--- src/rtl/riscv_mem_pkg.sv ---
// Shared types and constants for the unified-memory arbiter.
// Holds the return-owner enum, data/byte-enable widths and SRAM polarity.
package riscv_mem_pkg;

    localparam int BE_W   = 4;
    localparam int DWIDTH = 32;

    // SRAM control polarity (active-low chip select and write enable)
    localparam logic CSN_ON  = 1'b0;
    localparam logic CSN_OFF = 1'b1;
    localparam logic WEN_WR  = 1'b0;
    localparam logic WEN_RD  = 1'b1;

    // Which requester owns the SRAM read data arriving this cycle
    typedef enum logic [1:0] {
        NONE  = 2'd0,
        RET_I = 2'd1,
        RET_D = 2'd2
    } ret_owner_t;

    // Saturating 4-bit increment used by the starvation counter
    function automatic logic [3:0] sat_inc4(input logic [3:0] v, input logic [3:0] lim);
        logic [3:0] r;
        if (v >= lim) begin
            r = lim;
        end else begin
            r = v + 4'd1;
        end
        return r;
    endfunction

endpackage

--- src/rtl/riscv_mem_arb_pick.sv ---
// Grant decision between the fetch (I) and load/store (D) requesters.
// Build option RISCV_MEM_ARB_RR_EN selects round-robin on contention;
// otherwise D has priority unless the starvation flag hands the slot to I.
module riscv_mem_arb_pick (
    input  logic I_REQ,
    input  logic D_REQ,
`ifdef RISCV_MEM_ARB_RR_EN
    input  logic LAST_WIN_D,
`else
    input  logic STARVE,
`endif
    output logic I_GNT,
    output logic D_GNT
);

    logic w_i_first;

`ifdef RISCV_MEM_ARB_RR_EN
    // D won last time, so I goes first on the next collision
    assign w_i_first = LAST_WIN_D;
`else
    // I only overtakes D once it has been starved long enough
    assign w_i_first = STARVE;
`endif

    // One-hot (or zero) grant from the two request lines
    always_comb begin
        I_GNT = 1'b0;
        D_GNT = 1'b0;
        if (I_REQ && D_REQ) begin
            if (w_i_first) begin
                I_GNT = 1'b1;
            end else begin
                D_GNT = 1'b1;
            end
        end else if (I_REQ) begin
            I_GNT = 1'b1;
        end else if (D_REQ) begin
            D_GNT = 1'b1;
        end else begin
            I_GNT = 1'b0;
            D_GNT = 1'b0;
        end
    end

endmodule

--- src/rtl/riscv_mem_arbiter.sv ---
// Shares one single-port SRAM between the RISC-V fetch and load/store sides.
// Per-cycle req/gnt handshake, read data steered back one cycle later.
// Optional macro RISCV_MEM_ARB_RR_EN: round-robin instead of D priority
// with an I starvation guard.
import riscv_mem_pkg::*;

module riscv_mem_arbiter #(
    parameter int AWIDTH     = 12,
    parameter int STARVE_MAX = 4
) (
    input  logic                CLK,
    input  logic                RSTn,
    input  logic                I_REQ,
    input  logic [31:0]         I_ADDR,
    output logic                I_GNT,
    output logic                I_RVALID,
    output logic [DWIDTH-1:0]   I_RDATA,
    input  logic                D_REQ,
    input  logic                D_WEN,
    input  logic [BE_W-1:0]     D_BE,
    input  logic [31:0]         D_ADDR,
    input  logic [DWIDTH-1:0]   D_WDATA,
    output logic                D_GNT,
    output logic                D_RVALID,
    output logic [DWIDTH-1:0]   D_RDATA,
    output logic                M_CSN,
    output logic                M_WEN,
    output logic [BE_W-1:0]     M_BE,
    output logic [AWIDTH-1:0]   M_ADDR,
    output logic [DWIDTH-1:0]   M_DI,
    input  logic [DWIDTH-1:0]   M_DOUT
);

    logic       w_i_req;
    logic       w_d_req;
    logic       w_i_gnt;
    logic       w_d_gnt;
    ret_owner_t r_ret_owner;
    ret_owner_t w_ret_nxt;
    logic       w_unused_addr;

    // Requests are masked while reset is asserted so nothing reaches the SRAM
    assign w_i_req = I_REQ & RSTn;
    assign w_d_req = D_REQ & RSTn;

    // Byte-offset bits and bits above the SRAM depth are deliberately ignored
    assign w_unused_addr = ^{I_ADDR[31:AWIDTH+2], I_ADDR[1:0],
                             D_ADDR[31:AWIDTH+2], D_ADDR[1:0]};

`ifdef RISCV_MEM_ARB_RR_EN
    logic r_last_win_d;

    // Remember who won the most recent granted access (reset: I)
    always_ff @(posedge CLK) begin
        if (!RSTn) begin
            r_last_win_d <= 1'b0;
        end else if (w_d_gnt) begin
            r_last_win_d <= 1'b1;
        end else if (w_i_gnt) begin
            r_last_win_d <= 1'b0;
        end else begin
            r_last_win_d <= r_last_win_d;
        end
    end

    riscv_mem_arb_pick u_pick (
        .I_REQ      (w_i_req),
        .D_REQ      (w_d_req),
        .LAST_WIN_D (r_last_win_d),
        .I_GNT      (w_i_gnt),
        .D_GNT      (w_d_gnt)
    );
`else
    localparam logic [3:0] STARVE_LIM = 4'(STARVE_MAX);

    logic [3:0] r_starve_cnt;
    logic       w_starve;

    assign w_starve = (r_starve_cnt == STARVE_LIM);

    // Count consecutive cycles I asked and was refused; clear once served or idle
    always_ff @(posedge CLK) begin
        if (!RSTn) begin
            r_starve_cnt <= 4'd0;
        end else if (I_REQ && !w_i_gnt) begin
            r_starve_cnt <= sat_inc4(r_starve_cnt, STARVE_LIM);
        end else begin
            r_starve_cnt <= 4'd0;
        end
    end

    riscv_mem_arb_pick u_pick (
        .I_REQ  (w_i_req),
        .D_REQ  (w_d_req),
        .STARVE (w_starve),
        .I_GNT  (w_i_gnt),
        .D_GNT  (w_d_gnt)
    );
`endif

    assign I_GNT = w_i_gnt;
    assign D_GNT = w_d_gnt;

    // Drive the SRAM port from whichever side won; park it idle otherwise
    always_comb begin
        M_CSN  = CSN_OFF;
        M_WEN  = WEN_RD;
        M_BE   = {BE_W{1'b0}};
        M_ADDR = {AWIDTH{1'b0}};
        M_DI   = {DWIDTH{1'b0}};
        if (w_i_gnt) begin
            M_CSN  = CSN_ON;
            M_WEN  = WEN_RD;
            M_ADDR = I_ADDR[AWIDTH+1:2];
        end else if (w_d_gnt) begin
            M_CSN  = CSN_ON;
            M_WEN  = D_WEN;
            M_BE   = D_BE;
            M_ADDR = D_ADDR[AWIDTH+1:2];
            M_DI   = D_WDATA;
        end else begin
            M_CSN  = CSN_OFF;
            M_WEN  = WEN_RD;
        end
    end

    // Next return owner: reads claim next cycle's SRAM output, writes do not
    always_comb begin
        w_ret_nxt = NONE;
        if (w_i_gnt) begin
            w_ret_nxt = RET_I;
        end else if (w_d_gnt && (D_WEN == WEN_RD)) begin
            w_ret_nxt = RET_D;
        end else begin
            w_ret_nxt = NONE;
        end
    end

    // Return owner register; reset drops any in-flight read
    always_ff @(posedge CLK) begin
        if (!RSTn) begin
            r_ret_owner <= NONE;
        end else begin
            r_ret_owner <= w_ret_nxt;
        end
    end

    // Steer SRAM read data to its owner; data is zero when not valid
    always_comb begin
        I_RVALID = 1'b0;
        I_RDATA  = {DWIDTH{1'b0}};
        D_RVALID = 1'b0;
        D_RDATA  = {DWIDTH{1'b0}};
        case (r_ret_owner)
            RET_I: begin
                I_RVALID = 1'b1;
                I_RDATA  = M_DOUT;
            end
            RET_D: begin
                D_RVALID = 1'b1;
                D_RDATA  = M_DOUT;
            end
            default: begin
                I_RVALID = 1'b0;
                D_RVALID = 1'b0;
            end
        endcase
    end

endmodule

--- config.mk ---
export PLATFORM = asap7
export DESIGN_NAME = riscv_mem_arbiter
export DESIGN_NICKNAME = d
export VERILOG_FILES = /design/src/rtl/riscv_mem_pkg.sv /design/src/rtl/riscv_mem_arb_pick.sv /design/src/rtl/riscv_mem_arbiter.sv
export SDC_FILE = /design/constraint.sdc
export NUM_CORES = 1
export LEC_CHECK = 0
export ABC_AREA = 1
export BUFFER_PORTS_ARGS = -buffer_cell BUFx2_ASAP7_75t_R
export CAP_MARGIN = 25
export CORE_UTILIZATION = 31
export CORNER = WC
export CTS_CLUSTER_DIAMETER = 25
export DETAILED_ROUTE_END_ITERATION = 12
export GPL_ROUTABILITY_DRIVEN = 0
export PLACE_DENSITY = 0.84
export SYNTH_ARGS = -nofsm -noshare
export SYNTH_HDL_FRONTEND = slang
export SYNTH_SLANG_ARGS = --single-unit
--- constraint.sdc ---
# times in ps, capacitances in fF
create_clock -name CLK -period 460 [get_ports CLK]
set_input_delay 46 -clock CLK [delete_from_list [all_inputs] [get_ports CLK]]
set_output_delay 46 -clock CLK [all_outputs]
set_load 0.5 [all_outputs]
# Yosys cells after proc, flatten, opt, wreduce, memory -nomap -nowiden
# Index checks and enable logic that the tools add are counted.
# word_totals
register_bits	6
latchBits	0
mem_bits_rw	0
mem_bits_ro	0
input_bits	137
out_inout_bits	118
word_cells	44
n_memories	0
# op_classes
n_addsub	1
n_mul	0
div	0
n_lt_le_gt_ge	1
eq_ne	3
n_shift	0
mux	24
bitwise	4
n_reduce_logical	7
# op_table
operator	n
two-way mux 32 bit	4
two-way mux 12 bit	2
two-way mux 1 bit	14
two-way mux 4 bit	2
adder 4 x 1 -> 4 bit (second input constant)	1
equality test 4 x 3 -> 1 bit (second input constant)	1
greater-or-equal comparator 4 x 3 -> 1 bit (second input constant)	1
logical AND 1 bit	3
two-way mux 3 bit	1
OR reduction 3 bit	1
bitwise AND 1 bit	2
equality test 2 x 1 -> 1 bit (second input constant)	1
equality test 2 bit (second input constant)	1
two-way mux 2 bit	1
inverter 1 bit	2
AND reduction 2 bit	1
OR reduction 2 bit	1
logical NOT 1 bit	1

# Longest topological paths before layout
# Gate-level depths: netlist of run 1.
# logic_depth
depth_word	7
mapped_depth	7
ltp_nobuf	5

# Hierarchy
# A second synthesis of run 1 with hierarchy kept.
# unflattened
cells_unflattened	182
hier_area_um2	18.764
# by_module_without_submodules
module	n_inst	cells_per_inst	area_each_um2
riscv_mem_arbiter	1	177	18.371
riscv_mem_arb_pick	1	5	0.394

# Worst setup path before layout of run 1
# Ideal clock, no wire load.
# synth_path
path_type	reg2out
start	register r_starve_cnt[0]
end	output port M_BE[0]
arrival_time_ps	325.2
required_time_ps	414.0
setup_slack_ps	88.8
stages_incl_launch_ff	7
n_path_buf	2
cell_sequence	DFFHQNx1 -> NAND2x1 -> OAI21x1 -> OAI21x1 -> BUFx3 -> BUFx12f -> AND2x4
# synth_between
elab_chain_cells	5
elab_cells_between_ends	7
cone_classes	eq/ne: 1; mux: 6
# synth_lines
element	line_no	text
start, declared	riscv_mem_arbiter.sv:76	logic [3:0] r_starve_cnt;
start signal, assigned	riscv_mem_arbiter.sv:86	r_starve_cnt <= sat_inc4(r_starve_cnt, STARVE_LIM);
equality test 4 x 3 -> 1 bit	riscv_mem_arbiter.sv:79	assign w_starve = (r_starve_cnt == STARVE_LIM);
two-way mux 1 bit	riscv_mem_arb_pick.sv:31	if (w_i_first) begin
two-way mux 1 bit	riscv_mem_arb_pick.sv:30	if (I_REQ && D_REQ) begin
net D_GNT	riscv_mem_arbiter.sv:23	output logic D_GNT,
two-way mux 4 bit	riscv_mem_arbiter.sv:115	end else if (w_d_gnt) begin
two-way mux 4 bit	riscv_mem_arbiter.sv:111	if (w_i_gnt) begin
end, declared	riscv_mem_arbiter.sv:28	output logic [BE_W-1:0] M_BE,
# The timed path passes the listed nets, and every way through them passes these cells.

# Final worst setup path of run 1
# layout_path
start	register r_starve_cnt[0]
end	output port M_BE[3]
# layout_between
elab_chain_cells	5
elab_cells_between_ends	7
cone_classes	eq/ne: 1; mux: 6
# layout_lines
element	line_no
equality test 4 x 3 -> 1 bit (*)	riscv_mem_arbiter.sv:79
two-way mux 1 bit	riscv_mem_arb_pick.sv:31
two-way mux 1 bit	riscv_mem_arb_pick.sv:30
two-way mux 4 bit	riscv_mem_arbiter.sv:115
two-way mux 4 bit (*)	riscv_mem_arbiter.sv:111
# Mark *: on every way between the ends. The rest lies on a longest branch, timed or not.

==> results of run 1 <==
==> worst reg2reg max path: stages, from the launching register on <==
cell      delay, ps
DFFHQNx1         94
NAND2x1          43
OAI21x1          26
OAI21x1          41
BUFx3            66
AND2x2           36
==> cells in the final DEF (no fill, tap or decap) <==
cell type	netlist	layout
AND2x2	33	33
NAND3x1	12	12
BUFx3	2	1
AOI21x1	1	1
DFFHQNx1	6	6
NOR2x1	8	8
BUFx6f	0	2
AND2x4	8	8
INVx2	0	2
INVx1	7	5
BUFx2	17	222
OA21x2	1	1
OAI21x1	14	14
NAND2x2	2	2
AND3x1	64	64
TIELOx1	1	1
NAND2x1	17	17
==> stage by stage <==
step / power, W / cell area [um^2] / hold WS [ps]
2_1_floorplan: 0.0000383 / 19.7 / 56.9
3_3_place_gp: 0.0000640 / 35.9 / 85.8
3_5_place_dp: 0.0000647 / 35.9 / 85.7
4_1_cts: 0.0000736 / 36.1 / 28.5
5_1_grt: 0.0000765 / 36.3 / 27.8
6_report: 0.0000732 / 36.3 / 28.8
==> registers in the layout, summed over array words and instances, names as in the netlist <==
| signal | cells |
|---|---|
| r_ret_owner | 2 |
| r_starve_cnt | 4 |
==> where the power goes <==
group,total [W],internal (W),switching [W]
clock,0.00000905,0.00000513,0.00000391
combinational,0.0000512,0.0000291,0.0000215
sequential,0.0000130,0.0000126,0.000000366
==> cell families (layout without fill, tap and decap cells) <==
group,Yosys count,count (layout)
compound gates,16,16
buf+inv,27,232
flops,6,6
other cells,1,1
simple gates,144,144
==> worst paths after layout <==
path / start / endpoint / slack (ps) / cells after the start
max: r_starve_cnt[0] / M_BE[3] / 19 / 6
min reg2reg: r_starve_cnt[0] / r_starve_cnt[0] / 109 / 2
max reg2reg: r_starve_cnt[0] / r_ret_owner[1] / 139 / 5
min: D_WEN / r_ret_owner[1] / 29 / 2
==> routing by layer <==
layer	wire length, um	share of wire (%)
M5	75	9.8
M7	0	0
M3	303	40
M2	234	31
M6	0	0
M4	148	19
==> area by class of cell <==
cell class	instances	area (um^2)	share of cell area, %
well taps	58	1.69	4.66
multi-input cells	160	15.9	43.8
clock buffers	3	0.219	0.603
repair buffers	222	16.3	45.0
inverters	7	0.335	0.924
flip-flops and latches	6	1.75	4.82
tie cells	1	0.0437	0.121
==> results.cfg, run 1 <==
[outcome]
status = complete, no violations

[power]
power.leakage_nw = 537
p_per_area_nw_per_um2 = 2020
peakVddDrop_mv = 0.855

[floorplanning]
io_pins = 255
rows = 29
start_util_pct = 31.7
die_area_um2 = 99.4
die-width_um = 9.97
die-height_um = 9.97
core_area_um2 = 62.2

[global_route]
m4_usage_pct = 6.94
grt_use_m3_pct = 15.6
track_usage_pct = 8.84
grt-busiest-layer = M2
m2_usage_pct = 16.4
grt_pass1_vias = 2566
grt_pass1_wl_mm = 1.16
grt_start_max_net_pins = 34
grt_overflow = 0

[setup_path]
worstPathArrival_ps = 395
worstPathCellList = NAND2x1, OAI21x1, OAI21x1, BUFx6f, AND2x2, BUFx2
worst-path-max-fanout = 20
slowest_stage = DFFHQNx1
end_kind = output port
cpMostUsedCell = OAI21x1
cp-start-kind = flip-flop
worst-setup-path-type = reg -> out
crit_required_ps = 414
path_delay_family = flip-flops
slowest_delay_ps = 93
crit_buf_inv = 2

[clocking]
numCtsBuffers = 3
clock_latency_ps = 51
cts_root_buffer = BUFx2
cts_hold_buffers = 0
cts_setup_buffers = 0
cts_resized = 0
cts_tree = built
htreeDepth = 1
path_clk_slew_ps = 19
cts_sinks = 6
cts_buffer_depth = 2

[place]
placed_cells = 452
dp_hpwl_um = 668
pre_cts_ws_ps = 73.8
port_buffers = 214

[yosys]
synth_area_leaders = AND3x1, AND2x2, NAND3x1, DFFHQNx1, OAI21x1
yosysSeqAreaShare_pct = 8.89
synth_comb_area_leader = simple AND/OR/NAND/NOR gates
syn_avg_cell_area_um2 = 0.101
mappedNetlistArea_um2 = 19.7
synth_compound_gate_area_share_pct = 9.41
yosysMostFrequentCell = AND3x1
yosysTopAreaCellShare_pct = 28.4
yosysUniqueCellTypes = 16
synthAdderAreaFrac_pct = 0
synth-xor-area-share_pct = 0
yosys.area_share.simple_pct = 71.4
async_reset_ff_share_pct = 0
ys.flop_type = DFFHQNx1
ys_ff_latch = 6
synthTopCellsByCount = AND3x1, AND2x2, BUFx2, NAND2x1, OAI21x1
synth_area_leader_cell = AND3x1
yosysWarnings = 1
synth_nets = 331
syn_inst = 194

[timing]
finalCritPeriodShare_pct = 95.9
setup_viol = 0
setup_slack_ps = 18.9
max_freq_ghz = 2.27
relSlewSlack_pct = 36.1
finalCriticalPeriod_ps = 441
final_hold_viol_count = 0
rsz0062_at_grt = no
max_slew.worst_pin.slew_ps = 204
slew_viol_final = 0
finClkSkew_ps = 2.49
final.setup.tns_ps = 0

[layout]
num-nets-final = 538
num_antenna_cells = 0
utilization_pct = 58.4
area_growth_pct = 84.4
layout-drive-gt1-share_pct = 67.9
instances_no_fill = 457
fillers = 340

[route]
wl_per_cell_um = 1.67
drt_iter0_drc = 73
drc = 0
routed_wl_um = 762
ant_nets = 0
num_vias = 2569
vias_per_cell = 5.62
firstDrtPassIters = 3

[job]
maxCapViolations = 0

[worst_hold_path]
hold_class = in -> reg
Power figures use the tool's default switching activity.
==> run 2, diff against run 1 <==
==> constraint.sdc (replaced) <==
# times in ps, capacitances in fF
create_clock -name CLK -period 460 [get_ports CLK]
set_input_delay 92 -clock CLK [delete_from_list [all_inputs] [get_ports CLK]]
set_output_delay 92 -clock CLK [all_outputs]
set_load 0.5 [all_outputs]
==> run 2 against run 1 <==
Net effect:
- sequential power is essentially flat
- final cell count up 1.1%
- register-to-register slack improved by 30 ps
- sequential cell count unchanged
- first-iteration DRC count decreased by 26%
- via count increased by 0.43%
- cell area grew 1.2%
==> results.cfg, run 2 (synthesis gave the netlist of run 1 again) <==
[global_route]
grt_start_max_net_pins = 34
grt_pass1_wl_mm = 1.20
track_usage_pct = 9.18
grt_pass1_vias = 2600
grt_overflow = 0

[clocking]
htreeDepth = 1
cts_sinks = 6
numCtsBuffers = 3
cts_root_buffer = BUFx2
path_clk_slew_ps = 20
clock_latency_ps = 54
cts_hold_buffers = 0
cts_tree = built
cts_buffer_depth = 2

[setup_path]
worst-path-max-fanout = 28
r2r_end = r_starve_cnt[2]
startpoint = r_starve_cnt[2]
end_kind = output port
slowest_stage = DFFHQNx1
path_delay_family = buffers and inverters
crit_buf_inv = 3
worstPathCellList = INVx1, NAND2x1, OAI21x1, OAI21x1, BUFx6f, AND2x2, BUFx2
worstPathArrival_ps = 354
crit_cells = 7
r2r_slack_ps = 168
reg2reg_from = r_starve_cnt[1]
worst-setup-path-type = reg -> out
cpMostUsedCell = OAI21x1
crit_required_ps = 368
r2r_cells = 6
slowest_delay_ps = 85
cp-start-kind = flip-flop

[power]
peakVddDrop_mv = 0.708
power.leakage_nw = 546
sw_frac_of_total_pct = 35.6
combPwrFrac_pct = 69.6
power_switching_w = 0.0000264
internal-power_w = 0.0000472
p_per_area_nw_per_um2 = 2020
total_power_w = 0.0000742
p_seq_share_pct = 17.5
power_frac_clock_pct = 13.0

[layout]
num-nets-final = 543
layout-drive-gt1-share_pct = 68.3
top_register = r_starve_cnt
num_antenna_cells = 0
reg.largest.list = r_starve_cnt x4, r_ret_owner x2
final_cell_mix = BUFx2, AND3x1, AND2x2
largest_reg_flops = 4
final_common_cell = BUFx2
area_growth_pct = 86.5

[route]
drc = 0
num_vias = 2580
vias_per_cell = 5.58
wl_per_cell_um = 1.67
drt_iter0_drc = 54
routed_wl_um = 773
ant_nets = 0
firstDrtPassIters = 3

[place]
dp_hpwl_um = 676
pre_cts_ws_ps = 23.3
port_buffers = 214

[worst_hold_path]
min_to = r_ret_owner[1]
worstHoldStart = D_WEN
hold_depth = 2
hold_class = in -> reg

[floorplanning]
die-height_um = 9.97
core_area_um2 = 62.2
rows = 29
die_area_um2 = 99.4
start_util_pct = 31.7
io_pins = 255
die-width_um = 9.97

[timing]
finalCritPeriodShare_pct = 96.9
finalCriticalPeriod_ps = 446
rsz0062_at_grt = yes
max_slew.worst_pin.slew_ps = 180
setup_viol = 0
setup_slack_ps = 14.0
slew_viol_final = 0
relSlewSlack_pct = 43.9
final_hold_viol_count = 0
finClkSkew_ps = 2.89
max_freq_ghz = 2.24

[outcome]
status = complete, no violations

[job]
maxCapViolations = 0
-- run 2: cell count changes in the layout (fill, tap and decap cells not counted), sizes merged --
cell / change
BUF: +5
-- run 2: timing repair --
item,CTS,global route
setup endpoints to repair,29,49
setup buffers,1,1
gates resized for setup,2,4
pin swaps,0,0
-- run 2: worst max-delay path by stage --
stage                     endpoint
after floorplan            M_BE[0]
after global routing      M_DI[19]
after CTS                  M_BE[3]
after global placement     M_BE[3]
after detailed placement   M_BE[3]
final                      M_BE[3]
-- run 2: final cells by class --
type	count	area [um^2]
Tap cell	58	1.69
Tie cell	1	0.0437
Multi-Input combinational cell	160	15.9
Clock buffer	3	0.219
Inverter	7	0.335
Fill cell	346	25.4
Sequential cell	6	1.75
Timing Repair Buffer	227	16.8
-- run 2: power groups by stage --
stage / Sequential [W] / Combinational, W / Clock (W)
detailed placement: 0.0000133 / 0.0000515 / 0
global placement: 0.0000133 / 0.0000509 / 0
global route: 0.0000130 / 0.0000544 / 0.0000103
floorplan: 0.0000135 / 0.0000248 / 0
CTS: 0.0000130 / 0.0000517 / 0.00000983
finish: 0.0000130 / 0.0000516 / 0.00000962
-- run 2: layer usage --
metal	vias to the layer above	global-route usage (%)	wire length (um)
M1	1065	-	-
M2	1183	16.3	233
M3	243	16.6	311
M4	89	7.11	149
M5	0	5.53	79
M6	0	0	0
M7	-	0	0
-- run 2: through the flow --
stage	cells	utilization, %	cell area, um^2	setup TNS (ps)	hold slack [ps]
2_1_floorplan	194	-	19.7	0	103
3_3_place_gp	457	58.3	36.2	0	107
3_5_place_dp	457	58.3	36.2	0	108
4_1_cts	461	58.8	36.5	0	71.5
5_1_grt	462	59.1	36.7	-2.25	71.0
6_report	462	59.1	36.7	0	72.3
==> run 3, diff against run 2 <==
- CORE_MARGIN: unset -> 2
- CORE_UTILIZATION: 31 -> 28
- PLACE_DENSITY: 0.84 -> 0.8
- clock period: 460 -> 380 ps (I/O delays scaled with it)
==> run 3 against run 2 <==
Net effect:
- the flow now finishes with violations (setup timing)
- critical endpoint is now M_ADDR[3]
- clock power grew 17%
- sequential share of layout area shrank 0.24 points
- register-to-register slack got worse by 78 ps
- core utilization down 1.7 points
- setup slack lost 67 ps
- cell area grew 5.2%
- die area rose by 54%
- final cell count up 1.9%
- largest cell class unchanged
- largest power group unchanged
==> results.cfg, run 3 (synthesis gave the netlist of run 1 again) <==
[layout]
reg.largest.list = r_starve_cnt x4, r_ret_owner x2
num-nets-final = 550
final_cell_mix = BUFx2, AND3x1, AND2x2
num_antenna_cells = 0
final_common_cell = BUFx2
largest_reg_flops = 4
area_growth_pct = 96.2
top_register = r_starve_cnt
utilization_pct = 57.3
layout-drive-gt1-share_pct = 68.9
fillers = 374

[place]
port_buffers = 214
pre_cts_ws_ps = -13.1
dp_hpwl_um = 895

[clocking]
cts_buffer_depth = 2
numCtsBuffers = 3
cts_root_buffer = BUFx2
clock_latency_ps = 52
cts_tree = built
cts_sinks = 6
path_clk_slew_ps = 19
htreeDepth = 1

[timing]
final_hold_viol_count = 0
slew_viol_final = 0
finalCritPeriodShare_pct = 114
max_freq_ghz = 2.31
setup_slack_ps = -52.7
rsz0062_at_grt = yes
finClkSkew_ps = 2.51
finalCriticalPeriod_ps = 433
final.setup.tns_ps = -2028
setup_viol = 51
max_slew.worst_pin.slew_ps = 135
relSlewSlack_pct = 57.8

[global_route]
track_usage_pct = 7.46
grt_start_max_net_pins = 34
grt_overflow = 0
grt_pass1_vias = 2627
grt_pass1_wl_mm = 1.45

[setup_path]
worstPathArrival_ps = 357
r2r_cells = 7
end_kind = output port
cp-start-kind = flip-flop
reg2reg_from = r_starve_cnt[2]
worst-path-max-fanout = 7
r2r_end = r_ret_owner[0]
crit_required_ps = 304
r2r_slack_ps = 90
startpoint = r_starve_cnt[0]
crit_end = M_ADDR[3]
worst-setup-path-type = reg -> out

[route]
drc = 0
ant_nets = 0
drt_iter0_drc = 22
vias_per_cell = 5.65
routed_wl_mm = 1.04
num_vias = 2659
firstDrtPassIters = 3
wl_per_cell_um = 2.20

[floorplanning]
die-height_um = 12.4
io_pins = 255
die-width_um = 12.4
die_area_um2 = 153
core_area_um2 = 67.4
rows = 30
start_util_pct = 29.2

[power]
p_per_area_nw_per_um2 = 2470
power.leakage_nw = 608
peakVddDrop_mv = 0.718

[outcome]
status = finished, violations left
violations = setup timing

[worst_hold_path]
hold_class = in -> reg

[job]
maxCapViolations = 0
-- run 3: changes by cell type in the layout (fill, tap and decap cells not counted), sizes merged --
cell / previous run / this run
BUF: 230 / 237
-- run 3: worst min path at each step --
stage / cells after the start / slack [ps] / end / start
final: 2 / 58 / r_ret_owner[1] / D_WEN
after global routing: 2 / 56 / r_ret_owner[1] / D_WEN
after CTS: 2 / 56 / r_ret_owner[1] / D_WEN
after detailed placement: 2 / 114 / r_starve_cnt[2] / r_starve_cnt[1]
after global placement: 2 / 112 / r_starve_cnt[2] / r_starve_cnt[1]
after floorplan: 1 / 87 / r_ret_owner[1] / D_WEN
-- run 3: timing repair --
| action | in CTS | in global routing |
|---|---|---|
| resized for setup | 27 | 12 |
| pin swaps | 0 | 1 |
| endpoints found under the hold margin | 0 | 0 |
| gates cloned | 1 | 2 |
| hold buffers | 0 | 0 |
| setup buffers | 0 | 5 |
| endpoints found under the setup margin | 88 | 114 |
-- run 3: cell type report --
class | instances | area, um^2 | area share [%]
clock buffers | 3 | 0.219 | 0.566
inverters | 7 | 0.350 | 0.906
multi-input cells | 160 | 15.9 | 41.2
flip-flops and latches | 6 | 1.75 | 4.53
well taps | 60 | 1.75 | 4.53
tie cells | 1 | 0.0437 | 0.113
repair buffers | 234 | 18.6 | 48.2
-- run 3: report_power, final --
part / switching (W) / internal (W)
Combinational: 0.0000279 / 0.0000398
Sequential: 0.000000478 / 0.0000153
Clock: 0.00000507 / 0.00000622
-- run 3: per-layer routing --
metal	global-route usage, %	routed length (um)
M7	0	0
M6	0	0
M5	4.00	107
M4	8.22	235
M3	12.9	400
M2	12.3	295
-- run 3: worst max-delay path, stage by stage, from the launching register on --
cell,delay (ps)
DFFHQNx1,85
NAND2x1,41
OAI21x1,27
BUFx3,37
BUFx6f,34
NAND3x1,26
NAND2x1,20
BUFx2,32
-- run 3: through the flow --
| step | cells | total power, W | hold WS, ps | instance area [um^2] |
|---|---|---|---|---|
| 2_1_floorplan | 194 | 0.0000465 | 86.9 | 19.7 |
| 3_3_place_gp | 460 | 0.0000793 | 112 | 36.7 |
| 3_5_place_dp | 460 | 0.0000801 | 114 | 36.7 |
| 4_1_cts | 464 | 0.0000947 | 56.0 | 37.9 |
| 5_1_grt | 471 | 0.0000999 | 56.0 | 38.6 |
| 6_report | 471 | 0.0000954 | 57.8 | 38.6 |
